The PDK used here is ASAP7 with modified .lib files: the timing, capacitance and power values were changed, while the .lef, .gds and wire RC files are unchanged. All results below are for the modified .lib, and differ from what the original PDK gives.

[config.mk]
export PLATFORM = asap7
export DESIGN_NAME = mem_stage_flat
export DESIGN_NICKNAME = d
export VERILOG_FILES = /design/src/rtl/lc3b_types.sv /design/src/rtl/mem_stage_if.sv /design/src/rtl/mem_byte_align.sv /design/src/rtl/mem_stage.sv /design/src/flat_wrapper.sv
export SDC_FILE = /design/constraint.sdc
export NUM_CORES = 1
export LEC_CHECK = 0
export ABC_AREA = 1
export ABC_CLOCK_PERIOD_IN_PS = 513
export BUFFER_PORTS_ARGS = -buffer_cell BUFx4_ASAP7_75t_R
export CAP_MARGIN = 10
export CORE_MARGIN = 1.2
export CORE_UTILIZATION = 45
export CORNER = TC
export CTS_BUF_LIST = BUFx2_ASAP7_75t_R
export CTS_CLUSTER_SIZE = 16
export DETAILED_ROUTE_END_ITERATION = 12
export PLACE_DENSITY = 0.76
export SLEW_MARGIN = 0
export SYNTH_ARGS = -nofsm -noshare
export SYNTH_HDL_FRONTEND = slang
export SYNTH_HIERARCHICAL = 1
export SYNTH_MINIMUM_KEEP_SIZE = 0
export SYNTH_SLANG_ARGS = --single-unit
export TC_NLDM_LIB_FILES = /design/modified/asap7sc7p5t_AO_RVT_TT_nldm_211120.lib /design/modified/asap7sc7p5t_INVBUF_RVT_TT_nldm_220122.lib /design/modified/asap7sc7p5t_OA_RVT_TT_nldm_211120.lib /design/modified/asap7sc7p5t_SIMPLE_RVT_TT_nldm_211120.lib /design/modified/asap7sc7p5t_SEQ_RVT_TT_nldm_220123.lib
[constraint.sdc]
# times in ps, capacitances in fF
create_clock -name clk -period 513 [get_ports clk]
set_input_delay 102.6 -clock clk [delete_from_list [all_inputs] [get_ports clk]]
set_output_delay 102.6 -clock clk [all_outputs]
set_load 1 [all_outputs]
[src/rtl/lc3b_types.sv]
// lc3b_types: LC-3b opcode constants and MEM-stage state encoding
package lc3b_types;
  localparam logic [3:0] op_ldb  = 4'b0010;
  localparam logic [3:0] op_stb  = 4'b0011;
  localparam logic [3:0] op_ldw  = 4'b0110;
  localparam logic [3:0] op_stw  = 4'b0111;
  localparam logic [3:0] op_ldi  = 4'b1010;
  localparam logic [3:0] op_sti  = 4'b1011;
  localparam logic [3:0] op_trap = 4'b1111;
  typedef enum logic [1:0] {IDLE, ACC1, ACC2, DONE} lc3b_mem_state;
  function automatic logic is_mem_op(input logic [3:0] op);
    return op inside {op_ldb, op_stb, op_ldw, op_stw, op_ldi, op_sti, op_trap};
  endfunction
endpackage

[src/rtl/mem_stage_if.sv]
// mem_stage_if: handshaked data-memory port between the MEM stage and data memory
interface mem_stage_if;
  logic [15:0] dmem_address;
  logic        dmem_read;
  logic        dmem_write;
  logic [1:0]  dmem_byte_enable;
  logic [15:0] dmem_wdata;
  logic        dmem_resp;
  logic [15:0] dmem_rdata;
  modport master (output dmem_address, dmem_read, dmem_write, dmem_byte_enable, dmem_wdata,
                  input dmem_resp, dmem_rdata);
  modport slave  (input dmem_address, dmem_read, dmem_write, dmem_byte_enable, dmem_wdata,
                  output dmem_resp, dmem_rdata);
endinterface

[src/rtl/mem_byte_align.sv]
// mem_byte_align: byte-lane enables, store byte replication and LDB sign extension
module mem_byte_align (
  input  logic        byte_i,
  input  logic        addr0_i,
  input  logic [15:0] sr_i,
  input  logic [15:0] rdata_i,
  output logic [1:0]  be_o,
  output logic [15:0] wdata_o,
  output logic [15:0] ldb_o
);
  logic [7:0] lane;
  always_comb begin
    be_o    = byte_i ? (addr0_i ? 2'b10 : 2'b01) : 2'b11;
    wdata_o = byte_i ? {2{sr_i[7:0]}} : sr_i;
    lane    = addr0_i ? rdata_i[15:8] : rdata_i[7:0];
    ldb_o   = {{8{lane[7]}}, lane};
  end
endmodule

[src/rtl/mem_stage.sv]
// mem_stage: LC-3b MEM stage sequencing direct and indirect data-memory accesses
module mem_stage
  import lc3b_types::*;
(
  input  logic        clk,
  input  logic        reset_n,
  input  logic        ex_mem_valid,
  input  logic [3:0]  ex_mem_opcode_out,
  input  logic [15:0] ex_mem_alu_out,
  input  logic [15:0] ex_mem_sr_out,
  input  logic        advance,
  mem_stage_if.master dmem,
  output logic [15:0] mem_marmux_out,
  output logic [15:0] mem_mdrmux_out,
  output logic        mem_stall
);
  lc3b_mem_state state_q, state_d;
  logic [3:0]  op_q, op_d;
  logic [15:0] addr_q, addr_d, sr_q, sr_d, ptr_q, ptr_d, mar_q, mar_d, mdr_q, mdr_d;
  logic [15:0] acc_addr, wdata_al, ldb_val;
  logic [1:0]  be;
  logic        mem_op, byte_op, store_op, ind_op, acc1, acc2, rd, wr, pass;
  assign mem_op   = ex_mem_valid && is_mem_op(ex_mem_opcode_out);
  assign byte_op  = op_q == op_ldb || op_q == op_stb;
  assign store_op = op_q == op_stb || op_q == op_stw;
  assign ind_op   = op_q == op_ldi || op_q == op_sti;
  assign acc1     = state_q == ACC1;
  assign acc2     = state_q == ACC2;
  assign acc_addr = acc1 ? {addr_q[15:1], 1'b0} : acc2 ? {ptr_q[15:1], 1'b0} : '0;
  assign rd       = (acc1 && !store_op) || (acc2 && op_q == op_ldi);
  assign wr       = (acc1 && store_op) || (acc2 && op_q == op_sti);
  assign pass     = state_q == IDLE && !mem_op;
  mem_byte_align u_align (
    .byte_i (byte_op),
    .addr0_i(addr_q[0]),
    .sr_i   (sr_q),
    .rdata_i(dmem.dmem_rdata),
    .be_o   (be),
    .wdata_o(wdata_al),
    .ldb_o  (ldb_val)
  );
  assign dmem.dmem_address     = acc_addr;
  assign dmem.dmem_read        = rd;
  assign dmem.dmem_write       = wr;
  assign dmem.dmem_byte_enable = (acc1 || acc2) ? be : '0;
  assign dmem.dmem_wdata       = wr ? wdata_al : '0;
  assign mem_stall      = reset_n && mem_op && state_q != DONE;
  assign mem_marmux_out = !reset_n ? '0 : pass ? ex_mem_alu_out : mar_q;
  assign mem_mdrmux_out = pass ? '0 : mdr_q;
  always_comb begin
    state_d = state_q;
    op_d    = op_q;
    addr_d  = addr_q;
    sr_d    = sr_q;
    ptr_d   = ptr_q;
    mar_d   = mar_q;
    mdr_d   = mdr_q;
    case (state_q)
      IDLE: if (mem_op) begin
        state_d = ACC1;
        op_d    = ex_mem_opcode_out;
        addr_d  = ex_mem_alu_out;
        sr_d    = ex_mem_sr_out;
      end
      ACC1: if (dmem.dmem_resp) begin
        if (ind_op) begin
          state_d = ACC2;
          ptr_d   = dmem.dmem_rdata;
        end else begin
          state_d = DONE;
          mar_d   = acc_addr;
          mdr_d   = op_q == op_ldb ? ldb_val : store_op ? wdata_al : dmem.dmem_rdata;
        end
      end
      ACC2: if (dmem.dmem_resp) begin
        state_d = DONE;
        mar_d   = ptr_q;
        mdr_d   = op_q == op_ldi ? dmem.dmem_rdata : sr_q;
      end
      DONE: if (advance) state_d = IDLE;
      default: state_d = IDLE;
    endcase
  end
  always_ff @(posedge clk or negedge reset_n) begin
    if (!reset_n) begin
      state_q <= IDLE;
      op_q    <= '0;
      addr_q  <= '0;
      sr_q    <= '0;
      ptr_q   <= '0;
      mar_q   <= '0;
      mdr_q   <= '0;
    end else begin
      state_q <= state_d;
      op_q    <= op_d;
      addr_q  <= addr_d;
      sr_q    <= sr_d;
      ptr_q   <= ptr_d;
      mar_q   <= mar_d;
      mdr_q   <= mdr_d;
    end
  end
endmodule

[src/flat_wrapper.sv]
// flat-port wrapper written by rule: the top's interface ports become plain ports
module mem_stage_flat import lc3b_types::*;
  (clk, reset_n, ex_mem_valid, ex_mem_opcode_out, ex_mem_alu_out, ex_mem_sr_out, advance, mem_marmux_out, mem_mdrmux_out, mem_stall, dmem_dmem_address, dmem_dmem_read, dmem_dmem_write, dmem_dmem_byte_enable, dmem_dmem_wdata, dmem_dmem_resp, dmem_dmem_rdata);
  mem_stage_if dmem_i ();
  input  logic clk;
  input  logic reset_n;
  input  logic ex_mem_valid;
  input  logic [3:0] ex_mem_opcode_out;
  input  logic [15:0] ex_mem_alu_out;
  input  logic [15:0] ex_mem_sr_out;
  input  logic advance;
  output logic [15:0] mem_marmux_out;
  output logic [15:0] mem_mdrmux_out;
  output logic mem_stall;
  output wire logic [$bits(dmem_i.dmem_address)-1:0] dmem_dmem_address;
  output wire logic [$bits(dmem_i.dmem_read)-1:0] dmem_dmem_read;
  output wire logic [$bits(dmem_i.dmem_write)-1:0] dmem_dmem_write;
  output wire logic [$bits(dmem_i.dmem_byte_enable)-1:0] dmem_dmem_byte_enable;
  output wire logic [$bits(dmem_i.dmem_wdata)-1:0] dmem_dmem_wdata;
  input wire logic [$bits(dmem_i.dmem_resp)-1:0] dmem_dmem_resp;
  input wire logic [$bits(dmem_i.dmem_rdata)-1:0] dmem_dmem_rdata;
  assign dmem_dmem_address = dmem_i.dmem_address;
  assign dmem_dmem_read = dmem_i.dmem_read;
  assign dmem_dmem_write = dmem_i.dmem_write;
  assign dmem_dmem_byte_enable = dmem_i.dmem_byte_enable;
  assign dmem_dmem_wdata = dmem_i.dmem_wdata;
  assign dmem_i.dmem_resp = dmem_dmem_resp;
  assign dmem_i.dmem_rdata = dmem_dmem_rdata;
  mem_stage u_core (.clk(clk), .reset_n(reset_n), .ex_mem_valid(ex_mem_valid), .ex_mem_opcode_out(ex_mem_opcode_out), .ex_mem_alu_out(ex_mem_alu_out), .ex_mem_sr_out(ex_mem_sr_out), .advance(advance), .dmem(dmem_i), .mem_marmux_out(mem_marmux_out), .mem_mdrmux_out(mem_mdrmux_out), .mem_stall(mem_stall));
endmodule
[asap7_excerpts/config.mk]
# From asap7/config.mk (excerpt)
# A value set with ?= is a default, which the design's own settings replace.
export DONT_USE_CELLS          = *x1p*_ASAP7* *xp*_ASAP7*
export DONT_USE_CELLS          += SDF* ICG*
export PLACE_DENSITY ?= 0.60
export MIN_ROUTING_LAYER       ?= M2
export MIN_CLK_ROUTING_LAYER   ?= M4
export MAX_ROUTING_LAYER       ?= M7
[asap7_excerpts/tech.lef]
# From asap7/lef/asap7_tech_1x_201209.lef (excerpt)
LAYER M1
  TYPE ROUTING ;
  DIRECTION VERTICAL ;
  PITCH 0.036 ;
  WIDTH 0.018 ;
END M1
LAYER M2
  TYPE ROUTING ;
  DIRECTION HORIZONTAL ;
  WIDTH 0.018 ;
  PITCH 0.045 0.036 ;
END M2
LAYER M3
  TYPE ROUTING ;
  DIRECTION VERTICAL ;
  PITCH 0.036 ;
  WIDTH 0.018 ;
END M3
LAYER M4
  TYPE ROUTING ;
  DIRECTION HORIZONTAL ;
  PITCH 0.048 ;
  WIDTH 0.024 ;
END M4
LAYER M5
  TYPE ROUTING ;
  DIRECTION VERTICAL ;
  PITCH 0.048 ;
  WIDTH 0.024 ;
END M5
LAYER M6
  TYPE ROUTING ;
  DIRECTION HORIZONTAL ;
  PITCH 0.064 ;
  WIDTH 0.032 ;
END M6
LAYER M7
  TYPE ROUTING ;
  DIRECTION VERTICAL ;
  PITCH 0.064 ;
  WIDTH 0.032 ;
  TYPE ROUTING ;
  DIRECTION VERTICAL ;
END M7
# From asap7/lef/asap7sc7p5t_28_R_1x_220121a.lef (excerpt)
SITE asap7sc7p5t
  CLASS CORE ;
  SIZE 0.054 BY 0.270 ;
END asap7sc7p5t
[asap7_excerpts/setRC.tcl]
# From asap7/setRC.tcl (excerpt)
# kohm/um and fF/um, for estimates until the routed wires are extracted.
set_layer_rc -layer M2 -resistance 4.62311E-02 -capacitance 1.84542E-01
set_layer_rc -layer M3 -resistance 3.63251E-02 -capacitance 1.53955E-01
set_layer_rc -layer M4 -resistance 2.03083E-02 -capacitance 1.89434E-01
set_layer_rc -layer M5 -resistance 1.93005E-02 -capacitance 1.71593E-01
set_layer_rc -layer M6 -resistance 1.18619E-02 -capacitance 1.76146E-01
set_layer_rc -layer M7 -resistance 1.25311E-02 -capacitance 1.47030E-01
set_wire_rc -signal -resistance 3.23151E-02 -capacitance 1.73323E-01
set_wire_rc -clock -resistance 5.13971E-02 -capacitance 1.44549E-01
[asap7_excerpts/modified/cells.lib]
/* modified .lib: these are not the original PDK's values */
/* An excerpt, not the whole library; the values are the modified ones that the flow read. Cells:
   for some kinds of gate, the type with the most instances after synthesis of the first run. Some
   cells of the worst setup path after layout of the first run are included. Some of that path's
   arcs have their delay table, with only the index points near the path's slews and loads. The
   other tables are samples, cut to their first index points. Units and nominal conditions, the same
   in each file, are given once. Everything else is left out. */
/* /design/modified/asap7sc7p5t_AO_RVT_TT_nldm_211120.lib (modified) */
library (asap7sc7p5t_AO_RVT_TT_nldm_211120) {
  delay_model : table_lookup;
  capacitive_load_unit (1,ff);
  leakage_power_unit : "1pW";
  time_unit : "1ps";
  voltage_unit : "1V";
  nom_voltage : 0.7;
  lu_table_template (delay_template_7x7_x1) {
    variable_1 : input_net_transition;
    variable_2 : total_output_net_capacitance;
  }
  power_lut_template (power_template_7x7_x1) {
    variable_1 : input_transition_time;
    variable_2 : total_output_net_capacitance;
  }
  cell (AOI21x1_ASAP7_75t_R) {
    area : 0.11664;
    leakage_power () {
      value : 83.7929;
    }
    pin (Y) {
      direction : output;
      function : "(!A1 * !B) + (!A2 * !B)";
      max_capacitance : 23.04;
      timing () {
        related_pin : "A1";
        timing_sense : negative_unate;
        timing_type : combinational;
        cell_rise (delay_template_7x7_x1) {
          index_1 ("5, 10, 20");
          index_2 ("0.36, 0.72");
          values ( \
            "8.55295, 10.1525", \
            "9.85847, 11.4428", \
            "11.8064, 13.7136" \
          );
        }
      }
      internal_power () {
        related_pin : "B";
        when : "(!A1 * !A2)";
        rise_power (power_template_7x7_x1) {
          index_1 ("5, 10, 20");
          index_2 ("0.36, 0.72");
          values ( \
            "0.192779, 0.195779", \
            "0.188413, 0.192144", \
            "0.188214, 0.188168" \
          );
        }
      }
    }
    pin (A1) {
      direction : input;
      capacitance : 1.4129;
    }
    pin (A2) {
      direction : input;
      capacitance : 1.22338;
    }
    pin (B) {
      direction : input;
      capacitance : 1.44065;
    }
  }
}
/* /design/modified/asap7sc7p5t_INVBUF_RVT_TT_nldm_220122.lib (modified) */
library (asap7sc7p5t_INVBUF_RVT_TT_nldm_211120) {
  lu_table_template (delay_template_7x7_x1) {
    variable_1 : input_net_transition;
    variable_2 : total_output_net_capacitance;
  }
  cell (BUFx2_ASAP7_75t_R) {
    area : 0.0729;
    leakage_power () {
      value : 80.4913;
    }
    pin (Y) {
      direction : output;
      function : "A";
      max_capacitance : 92.16;
    }
    pin (A) {
      direction : input;
      capacitance : 0.464823;
    }
  }
  cell (BUFx3_ASAP7_75t_R) {
    area : 0.08748;
    pin (Y) {
      direction : output;
      function : "A";
      max_capacitance : 92.16;
      timing () {
        related_pin : "A";
        timing_sense : positive_unate;
        timing_type : combinational;
        cell_fall (delay_template_7x7_x1) {
          index_1 ("40, 80, 160");
          index_2 ("1.44, 2.88, 5.76");
          values ( \
            "40.0846, 43.3918, 48.8734", \
            "52.2588, 55.8168, 61.6182", \
            "68.9029, 72.9511, 79.2336" \
          );
        }
      }
    }
    pin (A) {
      direction : input;
      capacitance : 0.547743;
    }
  }
  cell (BUFx6f_ASAP7_75t_R) {
    area : 0.1458;
    pin (Y) {
      direction : output;
      function : "A";
      max_capacitance : 184.32;
      timing () {
        related_pin : "A";
        timing_sense : positive_unate;
        timing_type : combinational;
        cell_rise (delay_template_7x7_x1) {
          index_1 ("5, 10, 20");
          index_2 ("2.88, 5.76, 11.52");
          values ( \
            "20.8582, 24.2968, 30.3353", \
            "23.3163, 26.7477, 32.7949", \
            "28.0102, 31.4277, 37.4498" \
          );
        }
      }
    }
    pin (A) {
      direction : input;
      capacitance : 1.0465;
    }
  }
  cell (INVx1_ASAP7_75t_R) {
    area : 0.04374;
    leakage_power () {
      value : 43.485;
    }
    pin (Y) {
      direction : output;
      function : "!A";
      max_capacitance : 46.08;
    }
    pin (A) {
      direction : input;
      capacitance : 0.619928;
    }
  }
  cell (INVx2_ASAP7_75t_R) {
    area : 0.05832;
    pin (Y) {
      direction : output;
      function : "!A";
      max_capacitance : 92.16;
      timing () {
        related_pin : "A";
        timing_sense : negative_unate;
        timing_type : combinational;
        cell_fall (delay_template_7x7_x1) {
          index_1 ("40, 80");
          index_2 ("2.88, 5.76, 11.52");
          values ( \
            "23.1481, 32.4702, 46.5826", \
            "30.6942, 43.7383, 62.6718" \
          );
        }
      }
    }
    pin (A) {
      direction : input;
      capacitance : 1.19281;
    }
  }
}
/* /design/modified/asap7sc7p5t_OA_RVT_TT_nldm_211120.lib (modified) */
library (asap7sc7p5t_OA_RVT_TT_nldm_211120) {
  lu_table_template (delay_template_7x7_x1) {
    variable_1 : input_net_transition;
    variable_2 : total_output_net_capacitance;
  }
  power_lut_template (power_template_7x7_x1) {
    variable_1 : input_transition_time;
    variable_2 : total_output_net_capacitance;
  }
  cell (OAI21x1_ASAP7_75t_R) {
    area : 0.11664;
    leakage_power () {
      value : 86.8527;
    }
    pin (Y) {
      direction : output;
      function : "(!A1 * !A2) + (!B)";
      max_capacitance : 46.08;
      timing () {
        related_pin : "A1";
        timing_sense : negative_unate;
        timing_type : combinational;
        cell_rise (delay_template_7x7_x1) {
          index_1 ("5, 10, 20, 40");
          index_2 ("1.44, 2.88");
          values ( \
            "13.8405, 19.7791", \
            "15.4634, 21.4394", \
            "18.9242, 24.921", \
            "24.664, 31.8066" \
          );
        }
      }
      internal_power () {
        related_pin : "B";
        when : "(!A1 * A2)";
        rise_power (power_template_7x7_x1) {
          index_1 ("5, 10");
          index_2 ("0.72, 1.44");
          values ( \
            "0.452221, 0.457078", \
            "0.439049, 0.447846" \
          );
        }
      }
    }
    pin (A1) {
      direction : input;
      capacitance : 1.13465;
    }
    pin (A2) {
      direction : input;
      capacitance : 0.971547;
    }
    pin (B) {
      direction : input;
      capacitance : 1.2757;
    }
  }
}
/* /design/modified/asap7sc7p5t_SIMPLE_RVT_TT_nldm_211120.lib (modified) */
library (asap7sc7p5t_SIMPLE_RVT_TT_nldm_211120) {
  lu_table_template (delay_template_7x7_x1) {
    variable_1 : input_net_transition;
    variable_2 : total_output_net_capacitance;
  }
  cell (AND2x2_ASAP7_75t_R) {
    area : 0.08748;
    leakage_power () {
      value : 95.863;
    }
    pin (Y) {
      direction : output;
      function : "(A * B)";
      max_capacitance : 92.16;
      timing () {
        related_pin : "A";
        timing_sense : positive_unate;
        timing_type : combinational;
        cell_rise (delay_template_7x7_x1) {
          index_1 ("20, 40");
          index_2 ("1.44, 2.88, 5.76");
          values ( \
            "32.6779, 37.7554, 46.6305", \
            "38.0821, 43.2446, 52.2529" \
          );
        }
      }
    }
    pin (A) {
      direction : input;
      capacitance : 0.502659;
    }
    pin (B) {
      direction : input;
      capacitance : 0.547375;
    }
  }
  cell (NAND2x1_ASAP7_75t_R) {
    area : 0.08748;
    leakage_power () {
      value : 96.7096;
    }
    pin (Y) {
      direction : output;
      function : "(!A) + (!B)";
      max_capacitance : 46.08;
    }
    pin (A) {
      direction : input;
      capacitance : 1.03969;
    }
    pin (B) {
      direction : input;
      capacitance : 1.03985;
    }
  }
  cell (NAND3x1_ASAP7_75t_R) {
    area : 0.16038;
    pin (Y) {
      direction : output;
      function : "(!A) + (!B) + (!C)";
      max_capacitance : 46.08;
      timing () {
        related_pin : "B";
        timing_sense : negative_unate;
        timing_type : combinational;
        cell_rise (delay_template_7x7_x1) {
          index_1 ("5, 10, 20");
          index_2 ("0.72, 1.44, 2.88");
          values ( \
            "14.5416, 18.0734, 24.9808", \
            "16.4636, 20.0514, 27.0038", \
            "20.6986, 24.3045, 31.217" \
          );
        }
      }
    }
    pin (A) {
      direction : input;
      capacitance : 1.35826;
    }
    pin (B) {
      direction : input;
      capacitance : 1.32335;
    }
    pin (C) {
      direction : input;
      capacitance : 1.2684;
    }
  }
  cell (NOR2x1_ASAP7_75t_R) {
    area : 0.08748;
    leakage_power () {
      value : 49.2377;
    }
    pin (Y) {
      direction : output;
      function : "(!A * !B)";
      max_capacitance : 46.08;
      timing () {
        related_pin : "A";
        timing_sense : negative_unate;
        timing_type : combinational;
        cell_rise (delay_template_7x7_x1) {
          index_1 ("5, 10");
          index_2 ("0.72, 1.44, 2.88");
          values ( \
            "11.6802, 15.211, 22.1669", \
            "13.5724, 17.1312, 24.1233" \
          );
        }
      }
    }
    pin (A) {
      direction : input;
      capacitance : 1.08147;
    }
    pin (B) {
      direction : input;
      capacitance : 1.09855;
    }
  }
  cell (OR3x1_ASAP7_75t_R) {
    area : 0.08748;
    leakage_power () {
      value : 99.7744;
    }
    pin (Y) {
      direction : output;
      function : "(A) + (B) + (C)";
      max_capacitance : 46.08;
      timing () {
        related_pin : "A";
        timing_sense : positive_unate;
        timing_type : combinational;
        cell_rise (delay_template_7x7_x1) {
          index_1 ("5, 10");
          index_2 ("0.72, 1.44, 2.88");
          values ( \
            "18.0944, 22.2564, 30.1658", \
            "20.3733, 24.5275, 32.4493" \
          );
        }
      }
    }
    pin (A) {
      direction : input;
      capacitance : 0.556018;
    }
    pin (B) {
      direction : input;
      capacitance : 0.519878;
    }
    pin (C) {
      direction : input;
      capacitance : 0.520147;
    }
  }
  cell (TIEHIx1_ASAP7_75t_R) {
    area : 0.04374;
    leakage_power () {
      value : 0.666393;
    }
    pin (H) {
      direction : output;
      function : "1";
    }
  }
}
/* /design/modified/asap7sc7p5t_SEQ_RVT_TT_nldm_220123.lib (modified) */
library (asap7sc7p5t_SEQ_RVT_TT_nldm_220123) {
  lu_table_template (delay_template_7x7) {
    variable_1 : input_net_transition;
    variable_2 : total_output_net_capacitance;
  }
  power_lut_template (passive_power_template_7x1) {
    variable_1 : input_transition_time;
  }
  cell (DFFASRHQNx1_ASAP7_75t_R) {
    area : 0.37908;
    leakage_power () {
      value : 285.669;
    }
    pin (QN) {
      direction : output;
      function : "IQN";
      max_capacitance : 46.08;
      timing () {
        related_pin : "CLK";
        timing_sense : non_unate;
        timing_type : rising_edge;
        cell_fall (delay_template_7x7) {
          index_1 ("40, 80");
          index_2 ("0.72, 1.44, 2.88");
          values ( \
            "107.173, 117.099, 132.556", \
            "121.112, 131.07, 146.531" \
          );
        }
      }
    }
    pin (CLK) {
      direction : input;
      capacitance : 0.398093;
      internal_power () {
        when : "(!D * !RESETN * !SETN * !QN)";
        rise_power (passive_power_template_7x1) {
          index_1 ("5, 10, 20");
          values ( \
            "0.301726, 0.298442, 0.292928" \
          );
        }
      }
    }
    pin (D) {
      direction : input;
      capacitance : 0.483044;
    }
    pin (RESETN) {
      direction : input;
      capacitance : 0.636219;
    }
    pin (SETN) {
      direction : input;
      capacitance : 0.928327;
    }
    ff (IQN,IQNN) {
      clear : "!SETN";
      clocked_on : "CLK";
      next_state : "!D";
      preset : "!RESETN";
    }
  }
}
The following results are with the modified .lib, not the original.
Cells and area after synthesis of the first run, for the excerpt's cell types.
Cells by type: INVx1 (count 154, area 6.736 um2); AOI21x1 (count 96, area 11.197 um2); DFFASRHQNx1 (count 86, area 32.601 um2); OAI21x1 (count 70, area 8.165 um2); BUFx2 (count 56, area 4.082 um2); NAND2x1 (count 54, area 4.724 um2); NOR2x1 (count 36, area 3.149 um2); AND2x2 (count 18, area 1.575 um2); BUFx3 (count 14, area 1.225 um2); BUFx6f (count 9, area 1.312 um2); INVx2 (count 4, area 0.233 um2); OR3x1 (count 2, area 0.175 um2); NAND3x1 (count 1, area 0.160 um2); TIEHIx1 (count 1, area 0.044 um2); types not in the excerpt (18) (count 179, area 21.622 um2); all cells (count 780, area 97.001 um2).

Slew, load and delay along the final worst setup path of the first run. Extracted parasitics: loads include the wires, and delays are computed at the effective capacitance, not at the whole load.

Path kind: register to output. Clock arrival at the launching flip-flop: 97.6 ps.

Arc by arc: DFFASRHQNx1 (timing arc CLK->QN, transitions rise->fall, input wire delay 0.0 ps, input transition 55.8 ps, load capacitance 2.09 fF, cell delay 129.6 ps, output arrival 227.3 ps); BUFx3 (timing arc A->Y, transitions fall->fall, input wire delay 0.1 ps, input transition 56.3 ps, load capacitance 2.20 fF, cell delay 46.8 ps, output arrival 274.1 ps); NAND3x1 (timing arc B->Y, transitions fall->rise, input wire delay 0.2 ps, input transition 16.4 ps, load capacitance 2.02 fF, cell delay 25.5 ps, output arrival 299.9 ps); INVx2 (timing arc A->Y, transitions rise->fall, input wire delay 0.2 ps, input transition 44.7 ps, load capacitance 3.58 fF, cell delay 26.3 ps, output arrival 326.3 ps); BUFx6f (timing arc A->Y, transitions fall->fall, input wire delay 0.3 ps, input transition 30.6 ps, load capacitance 10.21 fF, cell delay 41.9 ps, output arrival 368.6 ps); BUFx6f (timing arc A->Y, transitions fall->fall, input wire delay 0.6 ps, input transition 24.8 ps, load capacitance 2.36 fF, cell delay 31.6 ps, output arrival 400.8 ps); OAI21x1 (timing arc A1->Y, transitions fall->rise, input wire delay 0.3 ps, input transition 10.9 ps, load capacitance 1.47 fF, cell delay 15.9 ps, output arrival 416.9 ps); AND2x2 (timing arc A->Y, transitions rise->rise, input wire delay 0.2 ps, input transition 23.3 ps, load capacitance 1.31 fF, cell delay 33.1 ps, output arrival 450.1 ps); BUFx6f (timing arc A->Y, transitions rise->rise, input wire delay 0.1 ps, input transition 17.5 ps, load capacitance 1.37 fF, cell delay 25.0 ps, output arrival 475.3 ps).

Arrival: 475.5 ps. Required time: 410.4 ps. Slack: -65.1 ps.

The following results are with the modified .lib, not the original.
==> implementation parameters, run 1 <==
Parameter                              Value

Finish
  Multi-input logic area    50.7 µm²
  Total area of sequential cells    32.6 µm²
  Area overhead of the layout relative to synthesis    27.0%
  Most frequent standard cell in the layout excluding fill and tap cells    INVx1_ASAP7_75t_R
  Number of nets at the end of the flow    1047
  Most used cells in the layout excluding fill and tap cells    INVx1_ASAP7_75t_R (153), AOI21x1_ASAP7_75t_R (96), DFFASRHQNx1_ASAP7_75t_R (86), TIEHIx1_ASAP7_75t_R (86), BUFx6f_ASAP7_75t_R (84)
  Fraction of final layout cells sized beyond drive strength 1    0.348
  Antenna Diode Count    0
  Fillers    1069
  Non-filler instance count after layout    1101

Drt
  # DRC    0
  Initial drt markers    133
  Via total after detailed routing    7246
  M3 layer wire length in the routed design    1.09 mm
  Total length of routed M4 wires    234 µm
  Via density per instance    6.58
  First-pass iteration count of the detailed router    4
  Length of routed wiring on M2    834 µm
  Routed Wire Length    2.25 mm
  Wire length per cell    2.04 µm
  Antenna violation net count after detailed routing    0

Min path
  Worst min path class    input port to async pin

Timing
  Post-route clock period utilization    1.13
  Slew Limit Fails    0
  Setup_tns    -1971 ps
  Slew at the pin closest to its max-slew limit    237 ps
  Final hold vios    0
  Worst hold-check slack    15.1 ps
  Slew HR    0.259
  Minimum setup slack in the final design    -65.1 ps
  Setup skew after layout    9.47 ps
  Max Freq    1.73 GHz
  Fin crit period    578 ps
  Unrepaired setup endpoints after global routing    yes
  Final setup violation count    62

Power and ir drop
  Power density of the placed cells    15700 nW/µm²
  Peak supply drop    0.00449 V
  Switching power as a share of total power    0.425
  Leakage power summed over all cells    69.8 nW
  Switching power summed over all nets    0.000823 W
  Internal Power    0.00111 W
  Share of power burned in registers    0.231
  Logic pwr share    0.722
  Clock share of power    0.047

Critical path
  Cell repeated most along the worst path    BUFx6f_ASAP7_75t_R
  Delay contributed by the slowest stage of the critical path    130 ps
  Data required time at the worst endpoint    410 ps
  Critical path's top delay family    buffers and inverters
  Crit path kind    flip-flop to output pin
  Maximum fanout encountered on the critical timing path    8
  Element type at the critical path end    output pin
  Crit path max-delay cell type    DFFASRHQNx1_ASAP7_75t_R
  Startpoint kind of the worst setup timing path    flip-flop
  Combined buffer and inverter count along the critical path    5
  Critical Path, Cell by Cell    BUFx3, NAND3x1, INVx2, BUFx6f, BUFx6f, OAI21x1, AND2x2, BUFx6f
  Data arrival time of the critical path    475 ps

Yosys
  Library cell occupying the most area in the post-synthesis netlist    DFFASRHQNx1_ASAP7_75t_R
  Top area cells in the synthesized netlist    DFFASRHQNx1_ASAP7_75t_R (34%), AOI21x1_ASAP7_75t_R (12%), OAI21x1_ASAP7_75t_R (8.4%)
  Most instantiated flip-flop cell in the synthesis netlist    DFFASRHQNx1_ASAP7_75t_R
  Area of the mapped netlist    97.0 µm²
  Post-Synthesis Cells    780
  Proportion of synthesized chip area in sequential cells    0.336
  Async S/R FF share, synth    1.00
  Warnings from Yosys    34
  Yosys top cell area share    0.336
  Post-synthesis register bit count    86
  Average instance area after synthesis    0.124 µm²
  Unique masters post-synth    32

Floorplanning
  Row cnt    53
  Width of the die    17.1 µm
  Number of primary I/O pins    126
  Floorplan die area    292 µm²
  Initial core utilization    0.463
  Vertical extent of the die    17.1 µm
  Core footprint    209 µm²

CTS
  Clock tree from TritonCTS    done
  Insertion delay to the later sink of the worst-skew pair    98 ps
  Bufs on Longest Clock Path    2
  Number of buffers inserted during clock tree synthesis    9
  H-tree depth    3
  Clk Tree Root Cell    BUFx2_ASAP7_75t_R
  Clock-pin slew on the worst setup and hold paths    59 ps
  Clock sink count    86

Global route
  Wire length of the first global-routing pass    3.47 mm
  GR Overflow Total    0
  Maximum number of pins on one net before global-route repair    64
  Via count of the first global-routing pass    6725
  All-Layer GR Usage    0.0949

Place
  HPWL after detailed placement    1.60 mm
  Number of input and output port buffers inserted    124
  Gp weighted congestion    0.547
  Placed cells    1034

Status
  Outcome    finished, violations left
  Violations in the final reports    negative setup slack

Run
  Max Cap Viol    0
-- kinds of logic (layout without fill, tap and decap cells) --
logic type,after synthesis,after routing,synth area share
buffers and inverters,249,376,0.164
other,2,87,0.000902
AO/OA/AOI/OAI,271,273,0.310
AND/OR/NAND/NOR,172,173,0.189
flip-flops,86,86,0.336
-- power groups by stage --
stage          Clock [W]  Sequential [W]  Combinational [W]
6_report       0.0000908        0.000447            0.00140
5_1_grt        0.0000984        0.000452            0.00145
4_1_cts        0.0000921        0.000446            0.00136
3_5_place_dp           0        0.000453            0.00108
3_3_place_gp           0        0.000451            0.00108
2_1_floorplan          0        0.000441           0.000947
-- worst paths after layout --
check | startpoint | depth (start not counted) | slack (ps) | end
worst max-delay path | u_core/op_q[3]$_DFFE_PN0P_ | 8 | -65 | dmem_dmem_wdata[14]
worst min-delay path | reset_n | 2 | 15 | u_core/mar_q[10]$_DFFE_PN0P_
worst max register to register | u_core/op_q[3]$_DFFE_PN0P_ | 10 | 7 | u_core/ptr_q[11]$_DFFE_PN0P_
worst min register to register | u_core/mar_q[3]$_DFFE_PN0P_ | 2 | 103 | u_core/mar_q[3]$_DFFE_PN0P_
max in group asynchronous | reset_n | 3 | 311 | u_core/addr_q[0]$_DFFE_PN0P_
min in group clk | ex_mem_opcode_out[2] | 2 | 17 | u_core/op_q[2]$_DFFE_PN0P_
-- Yosys cell counts, types with 18 or more instances --
library cell and number:
AO21x1_ASAP7_75t_R 37, NAND2x1_ASAP7_75t_R 54, BUFx2_ASAP7_75t_R 56, INVx1_ASAP7_75t_R 154, AND2x2_ASAP7_75t_R 18, NOR2x1_ASAP7_75t_R 36, DFFASRHQNx1_ASAP7_75t_R 86, AOI21x1_ASAP7_75t_R 96
NOR3x1_ASAP7_75t_R 32, AND3x1_ASAP7_75t_R 18, OA21x2_ASAP7_75t_R 50, OAI21x1_ASAP7_75t_R 70
-- flip-flops by register name, indices dropped and copies added, names as in the netlist --
register and cells:
u_core/mdr_q 16, u_core/sr_q 16, u_core/ptr_q 16, u_core/addr_q 16, u_core/state_q 2, u_core/mar_q 16
u_core/op_q 4
-- worst reg2reg max path: stages (launching register included) --
cell and delay, ps:
DFFASRHQNx1_ASAP7_75t_R 130, BUFx3_ASAP7_75t_R 48, INVx4_ASAP7_75t_R 16, BUFx6f_ASAP7_75t_R 28, NAND3x2_ASAP7_75t_R 19, BUFx3_ASAP7_75t_R 36, BUFx10_ASAP7_75t_R 51, OR3x1_ASAP7_75t_R 56
BUFx6f_ASAP7_75t_R 54, NAND2x1_ASAP7_75t_R 47, OAI21x1_ASAP7_75t_R 16
-- stage by stage --
stage	utilization	instance area (µm²)	power (W)	worst slack, ps
5_1_grt	0.588	123	0.00200	-84.7
6_report	0.588	123	0.00194	-65.1
3_5_place_dp	0.528	111	0.00154	18.6
3_3_place_gp	0.528	111	0.00153	23.5
4_1_cts	0.582	122	0.00190	-63.0
2_1_floorplan	-	101	0.00139	60.3
-- area by class of cell --
| type | instances | share of cell area |
|---|---|---|
| Tap cell | 106 | 0.0251 |
| Tie cell | 87 | 0.0309 |
| Clock buffer | 9 | 0.00533 |
| Timing Repair Buffer | 200 | 0.200 |
| Inverter | 160 | 0.0592 |
| Clock inverter | 7 | 0.00367 |
| Multi-Input combinational cell | 446 | 0.412 |
| Sequential cell | 86 | 0.265 |
-- layer usage --
layer | up-vias | global-route usage | share of wire
M2 | 3946 | 0.222 | 0.37
M3 | 442 | 0.186 | 0.48
M1 | 2775 | - | -
M7 | - | 0 | 0
M6 | 0 | 0 | 0
M4 | 83 | 0.0253 | 0.10
M5 | 0 | 0.0301 | 0.039
-- repair_timing --
| item | in CTS | in global routing |
|---|---|---|
| hold buffers | 0 | 0 |
| gates cloned | 10 | 0 |
| setup endpoints to repair | 67 | 83 |
| pin swaps | 22 | 14 |
| setup buffers | 36 | 7 |
| gates resized for setup | 207 | 27 |
(Power assumes the default switching activity.)
==> inputs of run 2 (changes only) <==
--- a/config.mk
+++ b/config.mk
@@ -6,7 +6,6 @@
 export NUM_CORES = 1
 export LEC_CHECK = 0
 export ABC_AREA = 1
-export ABC_CLOCK_PERIOD_IN_PS = 513
 export BUFFER_PORTS_ARGS = -buffer_cell BUFx4_ASAP7_75t_R
 export CAP_MARGIN = 10
 export CORE_MARGIN = 1.2
@@ -15,7 +14,7 @@
 export CTS_BUF_LIST = BUFx2_ASAP7_75t_R
 export CTS_CLUSTER_SIZE = 16
 export DETAILED_ROUTE_END_ITERATION = 12
-export PLACE_DENSITY = 0.76
+export PLACE_DENSITY = 0.67
 export SLEW_MARGIN = 0
 export SYNTH_ARGS = -nofsm -noshare
 export SYNTH_HDL_FRONTEND = slang
The following results are with the modified .lib, not the original.
==> run 2 against run 1 <==
The flow still finishes with violations (negative setup slack). Setup slack better by 6.8 ps. Critical path depth is 1 lower. Register-to-register slack better by 9 ps. First-iteration DRC count is 31% lower. Count of clock-buffer cells in the layout stayed put. Sequential power hardly changed. Die area stayed put. Critical path type unchanged. Critical endpoint is now dmem_dmem_wdata[13]. Largest power group unchanged. Highest routed layer unchanged.
==> implementation parameters, run 2 (synthesis results as in run 1) <==
Parameter                              Value

Status
  Outcome    finished, violations left
  Violations in the final reports    negative setup slack

Power and ir drop
  Peak supply drop    0.00448 V
  Power density of the placed cells    15700 nW/µm²
  Leakage power summed over all cells    69.7 nW

Timing
  Fin crit period    571 ps
  Minimum setup slack in the final design    -58.2 ps
  Final hold vios    0
  Final setup violation count    67
  Setup skew after layout    10.4 ps
  Slew HR    0.320
  Max Freq    1.75 GHz
  Setup_tns    -2613 ps
  Unrepaired setup endpoints after global routing    yes
  Slew at the pin closest to its max-slew limit    218 ps
  Slew Limit Fails    0
  Post-route clock period utilization    1.11

Floorplanning
  Floorplan die area    292 µm²
  Initial core utilization    0.463
  Row cnt    53
  Vertical extent of the die    17.1 µm
  Width of the die    17.1 µm
  Number of primary I/O pins    126
  Core footprint    209 µm²

Place
  HPWL after detailed placement    1.62 mm
  Placed cells    1035
  Gp weighted congestion    0.539
  Number of input and output port buffers inserted    124

Finish
  Most used cells in the layout excluding fill and tap cells    INVx1_ASAP7_75t_R (152), AOI21x1_ASAP7_75t_R (96), DFFASRHQNx1_ASAP7_75t_R (86), TIEHIx1_ASAP7_75t_R (86), BUFx6f_ASAP7_75t_R (82)
  Number of nets at the end of the flow    1047
  Fraction of final layout cells sized beyond drive strength 1    0.345
  Non-filler instance count after layout    1101
  Area overhead of the layout relative to synthesis    26.8%
  Antenna Diode Count    0
  Most frequent standard cell in the layout excluding fill and tap cells    INVx1_ASAP7_75t_R

Critical path
  Data required time at the worst endpoint    410 ps
  Element type at the critical path end    output pin
  Maximum fanout encountered on the critical timing path    5
  Crit path kind    flip-flop to output pin
  Startpoint kind of the worst setup timing path    flip-flop
  Data arrival time of the critical path    469 ps

CTS
  H-tree depth    3
  Clock-pin slew on the worst setup and hold paths    62 ps
  Number of buffers inserted during clock tree synthesis    9
  Clk Tree Root Cell    BUFx2_ASAP7_75t_R
  Clock tree from TritonCTS    done
  Post-cts hold buffer count    0
  Bufs on Longest Clock Path    2
  Insertion delay to the later sink of the worst-skew pair    100 ps
  Clock sink count    86

Drt
  Via total after detailed routing    7256
  Routed Wire Length    2.32 mm
  # DRC    0
  Wire length per cell    2.11 µm
  Via density per instance    6.59
  Initial drt markers    92
  Antenna violation net count after detailed routing    0
  First-pass iteration count of the detailed router    2

Run
  Max Cap Viol    0

Global route
  GR Overflow Total    0
  Maximum number of pins on one net before global-route repair    88
  All-Layer GR Usage    0.0957
  Via count of the first global-routing pass    6631
  Wire length of the first global-routing pass    3.51 mm

Min path
  Worst min path class    input port to flip-flop
-- run 2: final cells by class --
cell class | instances | area, µm²
fill | 1149 | 86.4
clock inverter | 7 | 0.612
timing repair buffer | 201 | 24.4
tie | 87 | 3.81
tap | 106 | 3.09
sequential | 86 | 32.6
inverter | 160 | 7.23
multi-input combinational | 445 | 50.6
clock buffer | 9 | 0.656
-- run 2: where the power goes --
part,switching (W),internal [W]
combinational,0.000699,0.000683
clock,0.0000706,0.0000311
sequential,0.0000576,0.000390
total,0.000827,0.00110
-- run 2: timing repair --
item,CTS,global route
pin swaps,15,23
resized for setup,152,55
cloned,8,4
endpoints found under the setup margin,67,82
setup buffers,25,14
-- run 2: worst paths after layout --
kind	startpoint	to	slack (ps)	depth (start not counted)
worst max register to register	u_core/op_q[3]$_DFFE_PN0P_	u_core/mdr_q[3]$_DFFE_PN0P_	16	10
worst max-delay path	u_core/op_q[3]$_DFFE_PN0P_	dmem_dmem_wdata[13]	-58	7
worst min-delay path	ex_mem_opcode_out[2]	u_core/op_q[2]$_DFFE_PN0P_	11	2
max in group asynchronous	reset_n	u_core/mar_q[11]$_DFFE_PN0P_	418	2
worst min register to register	u_core/mar_q[13]$_DFFE_PN0P_	u_core/mar_q[13]$_DFFE_PN0P_	102	2
min in group asynchronous	reset_n	u_core/mar_q[1]$_DFFE_PN0P_	14	2
-- run 2: per-stage QoR --
| stage | setup slack, ps | hold slack, ps | total power [W] | util | area, µm² |
|---|---|---|---|---|---|
| after floorplan | 60.3 | 66.6 | 0.00139 | - | 101 |
| after global placement | 4.70 | 105 | 0.00154 | 0.529 | 111 |
| after detailed placement | -4.09 | 106 | 0.00155 | 0.529 | 111 |
| after CTS | -63.9 | 7.13 | 0.00184 | 0.572 | 120 |
| after global routing | -80.8 | 0.643 | 0.00200 | 0.587 | 123 |
| final | -58.2 | 11.4 | 0.00193 | 0.587 | 123 |
-- run 2: routing by layer --
layer,routed length [µm],vias up,GRT usage
M1,-,2774,-
M2,914,4020,0.225
M3,1110,390,0.188
M4,213,72,0.0292
M5,77,0,0.0261
M6,0,0,0
M7,0,-,0
-- run 2: critical path, stage by stage, from the launching register on --
cell,delay (ps)
DFFASRHQNx1_ASAP7_75t_R,148
NAND3x1_ASAP7_75t_R,49
INVx2_ASAP7_75t_R,26
BUFx6f_ASAP7_75t_R,42
NAND2x2_ASAP7_75t_R,18
OAI21x1_ASAP7_75t_R,20
AND2x2_ASAP7_75t_R,36
BUFx6f_ASAP7_75t_R,26
==> inputs of run 3 (changes only) <==
--- a/config.mk
+++ b/config.mk
@@ -14,11 +14,9 @@
 export CTS_BUF_LIST = BUFx2_ASAP7_75t_R
 export CTS_CLUSTER_SIZE = 16
 export DETAILED_ROUTE_END_ITERATION = 12
-export PLACE_DENSITY = 0.67
+export PLACE_DENSITY = 0.71
 export SLEW_MARGIN = 0
 export SYNTH_ARGS = -nofsm -noshare
 export SYNTH_HDL_FRONTEND = slang
-export SYNTH_HIERARCHICAL = 1
-export SYNTH_MINIMUM_KEEP_SIZE = 0
 export SYNTH_SLANG_ARGS = --single-unit
 export TC_NLDM_LIB_FILES = /design/modified/asap7sc7p5t_AO_RVT_TT_nldm_211120.lib /design/modified/asap7sc7p5t_INVBUF_RVT_TT_nldm_220122.lib /design/modified/asap7sc7p5t_OA_RVT_TT_nldm_211120.lib /design/modified/asap7sc7p5t_SIMPLE_RVT_TT_nldm_211120.lib /design/modified/asap7sc7p5t_SEQ_RVT_TT_nldm_220123.lib
==> constraint.sdc (replaced) <==
# times in ps, capacitances in fF
create_clock -name clk -period 460 [get_ports clk]
set_input_delay 92 -clock clk [delete_from_list [all_inputs] [get_ports clk]]
set_output_delay 92 -clock clk [all_outputs]
set_load 1 [all_outputs]
The following results are with the modified .lib, not the original.
==> run 3 against run 2 <==
The flow still finishes with violations (negative setup slack). Synthesized cell count decreased by 11%. Sequential power increased by 18%. Combinational power increased by 17%. Die area decreased by 8.5%. Global-route usage increased by 0.32 points. Worst hold slack got worse by 4.2 ps. Clock skew decreased by 0.54 ps. Register-to-register slack got worse by 71 ps. Critical path type unchanged. Non-clock buffer count increased by 64. Sequential share of layout area increased by 0.12 points. Critical path depth increased by 1.
==> implementation parameters, run 3 <==
Parameter                              Value

Status
  Outcome    finished, violations left
  Violations in the final reports    negative setup slack

Yosys
  Average instance area after synthesis    0.126 µm²
  Yosys top cell area share    0.373
  Post-Synthesis Cells    691
  Top area cells in the synthesized netlist    DFFASRHQNx1_ASAP7_75t_R (37%), OAI21x1_ASAP7_75t_R (11%), NOR2x1_ASAP7_75t_R (8.9%)
  Area of the mapped netlist    87.4 µm²
  Async S/R FF share, synth    1.00
  Most instantiated flip-flop cell in the synthesis netlist    DFFASRHQNx1_ASAP7_75t_R
  Proportion of synthesized chip area in sequential cells    0.373
  Library cell occupying the most area in the post-synthesis netlist    DFFASRHQNx1_ASAP7_75t_R
  Most frequent cell after synthesis    INVx1_ASAP7_75t_R
  Warnings from Yosys    1
  Post-synthesis register bit count    86
  Unique masters post-synth    28
  Commonest cells post-synth    INVx1_ASAP7_75t_R (91), NOR2x1_ASAP7_75t_R (89), DFFASRHQNx1_ASAP7_75t_R (86)

Finish
  Antenna Diode Count    0
  Number of nets at the end of the flow    1053
  Area overhead of the layout relative to synthesis    40.1%
  Fraction of final layout cells sized beyond drive strength 1    0.436
  Final non-filler cell area    122 µm²
  Non-filler instance count after layout    1103
  Most used cells in the layout excluding fill and tap cells    DFFASRHQNx1_ASAP7_75t_R (86), TIEHIx1_ASAP7_75t_R (86), OAI21x1_ASAP7_75t_R (81)

Critical path
  Startpoint kind of the worst setup timing path    flip-flop
  Delay contributed by the slowest stage of the critical path    129 ps
  Critical path's top delay family    buffers and inverters
  Element type at the critical path end    output pin
  Maximum fanout encountered on the critical timing path    8
  Critical Path, Cell by Cell    BUFx3, NAND2x2, INVx3, NAND2x2, INVx5, BUFx12f, NOR2x2, BUFx6f
  Cell repeated most along the worst path    NAND2x2_ASAP7_75t_R
  Combined buffer and inverter count along the critical path    5
  Crit path max-delay cell type    DFFASRHQNx1_ASAP7_75t_R
  Crit path kind    flip-flop to output pin
  Data required time at the worst endpoint    368 ps
  Data arrival time of the critical path    457 ps

Global route
  Maximum number of pins on one net before global-route repair    41
  Fraction of M2 tracks used by global routing    0.240
  Via count of the first global-routing pass    6433
  Wire length of the first global-routing pass    3.33 mm
  GR peak layer    M2
  GR Overflow Total    0
  Grt M3 use    0.190
  All-Layer GR Usage    0.0989
  GR Layer Usage M4    0.0224

Drt
  Wire length per cell    2.01 µm
  Initial drt markers    127
  Antenna violation net count after detailed routing    0
  Via total after detailed routing    7159
  First-pass iteration count of the detailed router    4
  Routed Wire Length    2.22 mm
  Via density per instance    6.49
  # DRC    0

Timing
  Setup skew after layout    9.85 ps
  Slew Limit Fails    0
  Fin crit period    549 ps
  Slew HR    0.524
  Final hold vios    0
  Setup_tns    -6876 ps
  Unrepaired setup endpoints after global routing    yes
  Post-route clock period utilization    1.19
  Final setup violation count    101
  Minimum setup slack in the final design    -89.3 ps
  Max Freq    1.82 GHz
  Slew at the pin closest to its max-slew limit    152 ps

Place
  HPWL after detailed placement    1.62 mm
  Number of input and output port buffers inserted    124
  Post-detailed-placement cell area    109 µm²
  Gp weighted congestion    0.577
  Pre-CTS worst setup slack    -10.3 ps
  Placed cells    1008

Power and ir drop
  Peak supply drop    0.00431 V
  Switching power summed over all nets    0.000898 W
  Internal Power    0.00137 W
  Share of power burned in registers    0.234
  Logic pwr share    0.717
  Leakage power summed over all cells    70.5 nW
  Power density of the placed cells    18500 nW/µm²
  Switching power as a share of total power    0.396
  Overall power    0.00227 W
  Clock share of power    0.049

CTS
  Clock sink count    86
  Clk Tree Root Cell    BUFx2_ASAP7_75t_R
  Bufs on Longest Clock Path    2
  Number of buffers inserted during clock tree synthesis    9
  Insertion delay to the later sink of the worst-skew pair    98 ps
  Clock tree from TritonCTS    done
  H-tree depth    3
  Clock-pin slew on the worst setup and hold paths    58 ps

Floorplanning
  Core footprint    191 µm²
  Vertical extent of the die    16.3 µm
  Row cnt    51
  Number of primary I/O pins    126
  Floorplan die area    267 µm²
  Width of the die    16.3 µm
  Initial core utilization    0.457

Run
  Max Cap Viol    0

Min path
  Worst min path class    input port to flip-flop
-- run 3: cell types whose count changed after synthesis, sizes merged, moves of 16 or more --
cell,change
AO21,+22
INV,-65
NAND2,+16
NOR3,-31
BUF,-30
OA21,+23
NOR2,+53
AND3,-18
AOI21,-69
-- run 3: final cells by class --
class	instances	area [µm²]
fill	1044	68.7
clock inverter	7	0.816
timing repair buffer	265	29.3
clock buffer	9	0.656
multi-input combinational	452	47.6
tap	102	2.97
inverter	95	4.62
sequential	86	32.6
tie	87	3.81
-- run 3: power by group through the flow --
stage | Combinational, W | Sequential, W | Clock, W
2_1_floorplan | 0.000979 | 0.000524 | 0
3_3_place_gp | 0.00134 | 0.000530 | 0
3_5_place_dp | 0.00135 | 0.000532 | 0
4_1_cts | 0.00150 | 0.000521 | 0.000113
5_1_grt | 0.00169 | 0.000536 | 0.000119
6_report | 0.00162 | 0.000529 | 0.000111
-- run 3: metal layers --
layer	vias to the layer above	wire [µm]
M7	-	0
M6	0	0
M5	0	80
M4	80	201
M3	444	1060
M2	3899	870
M1	2736	-
-- run 3: metrics by stage --
step	utilization	hold WS, ps
after floorplan	-	56.0
after global placement	0.568	92.6
after detailed placement	0.568	92.7
after CTS	0.612	0.133
after global routing	0.640	0.152
final	0.640	7.12
-- run 3: what timing repair did --
| action | 4_1_cts | 5_1_grt |
|---|---|---|
| setup endpoints to repair | 75 | 96 |
| resized for setup | 130 | 59 |
| gates cloned | 5 | 5 |
| pin swaps | 20 | 19 |
| hold buffers | 24 | 18 |
| endpoints found under the hold margin | 28 | 18 |
| setup buffers | 15 | 14 |
-- run 3: worst paths after layout --
check,startpoint,end,slack [ps],cells after the start
max in group asynchronous,reset_n,u_core.op_q[3]$_DFFE_PN0P_,342,3
worst max register to register,u_core.state_q[0]$_DFFE_PN0P_,u_core.mdr_q[6]$_DFFE_PN0P_,-55,12
worst min-delay path,ex_mem_sr_out[2],u_core.sr_q[2]$_DFFE_PN0P_,7,2
worst max-delay path,u_core.state_q[1]$_DFFE_PN0P_,mem_mdrmux_out[8],-89,8
worst min register to register,u_core.mar_q[0]$_DFFE_PN0P_,u_core.mar_q[0]$_DFFE_PN0P_,95,1
min in group asynchronous,reset_n,u_core.ptr_q[10]$_DFFE_PN0P_,25,3
-- run 3: kinds of logic after synthesis --
family,synth area share
buf+inv,0.102
compound gates,0.317
simple gates,0.205
xor+xnor,0.00184
flops,0.373
other cells,0.00100
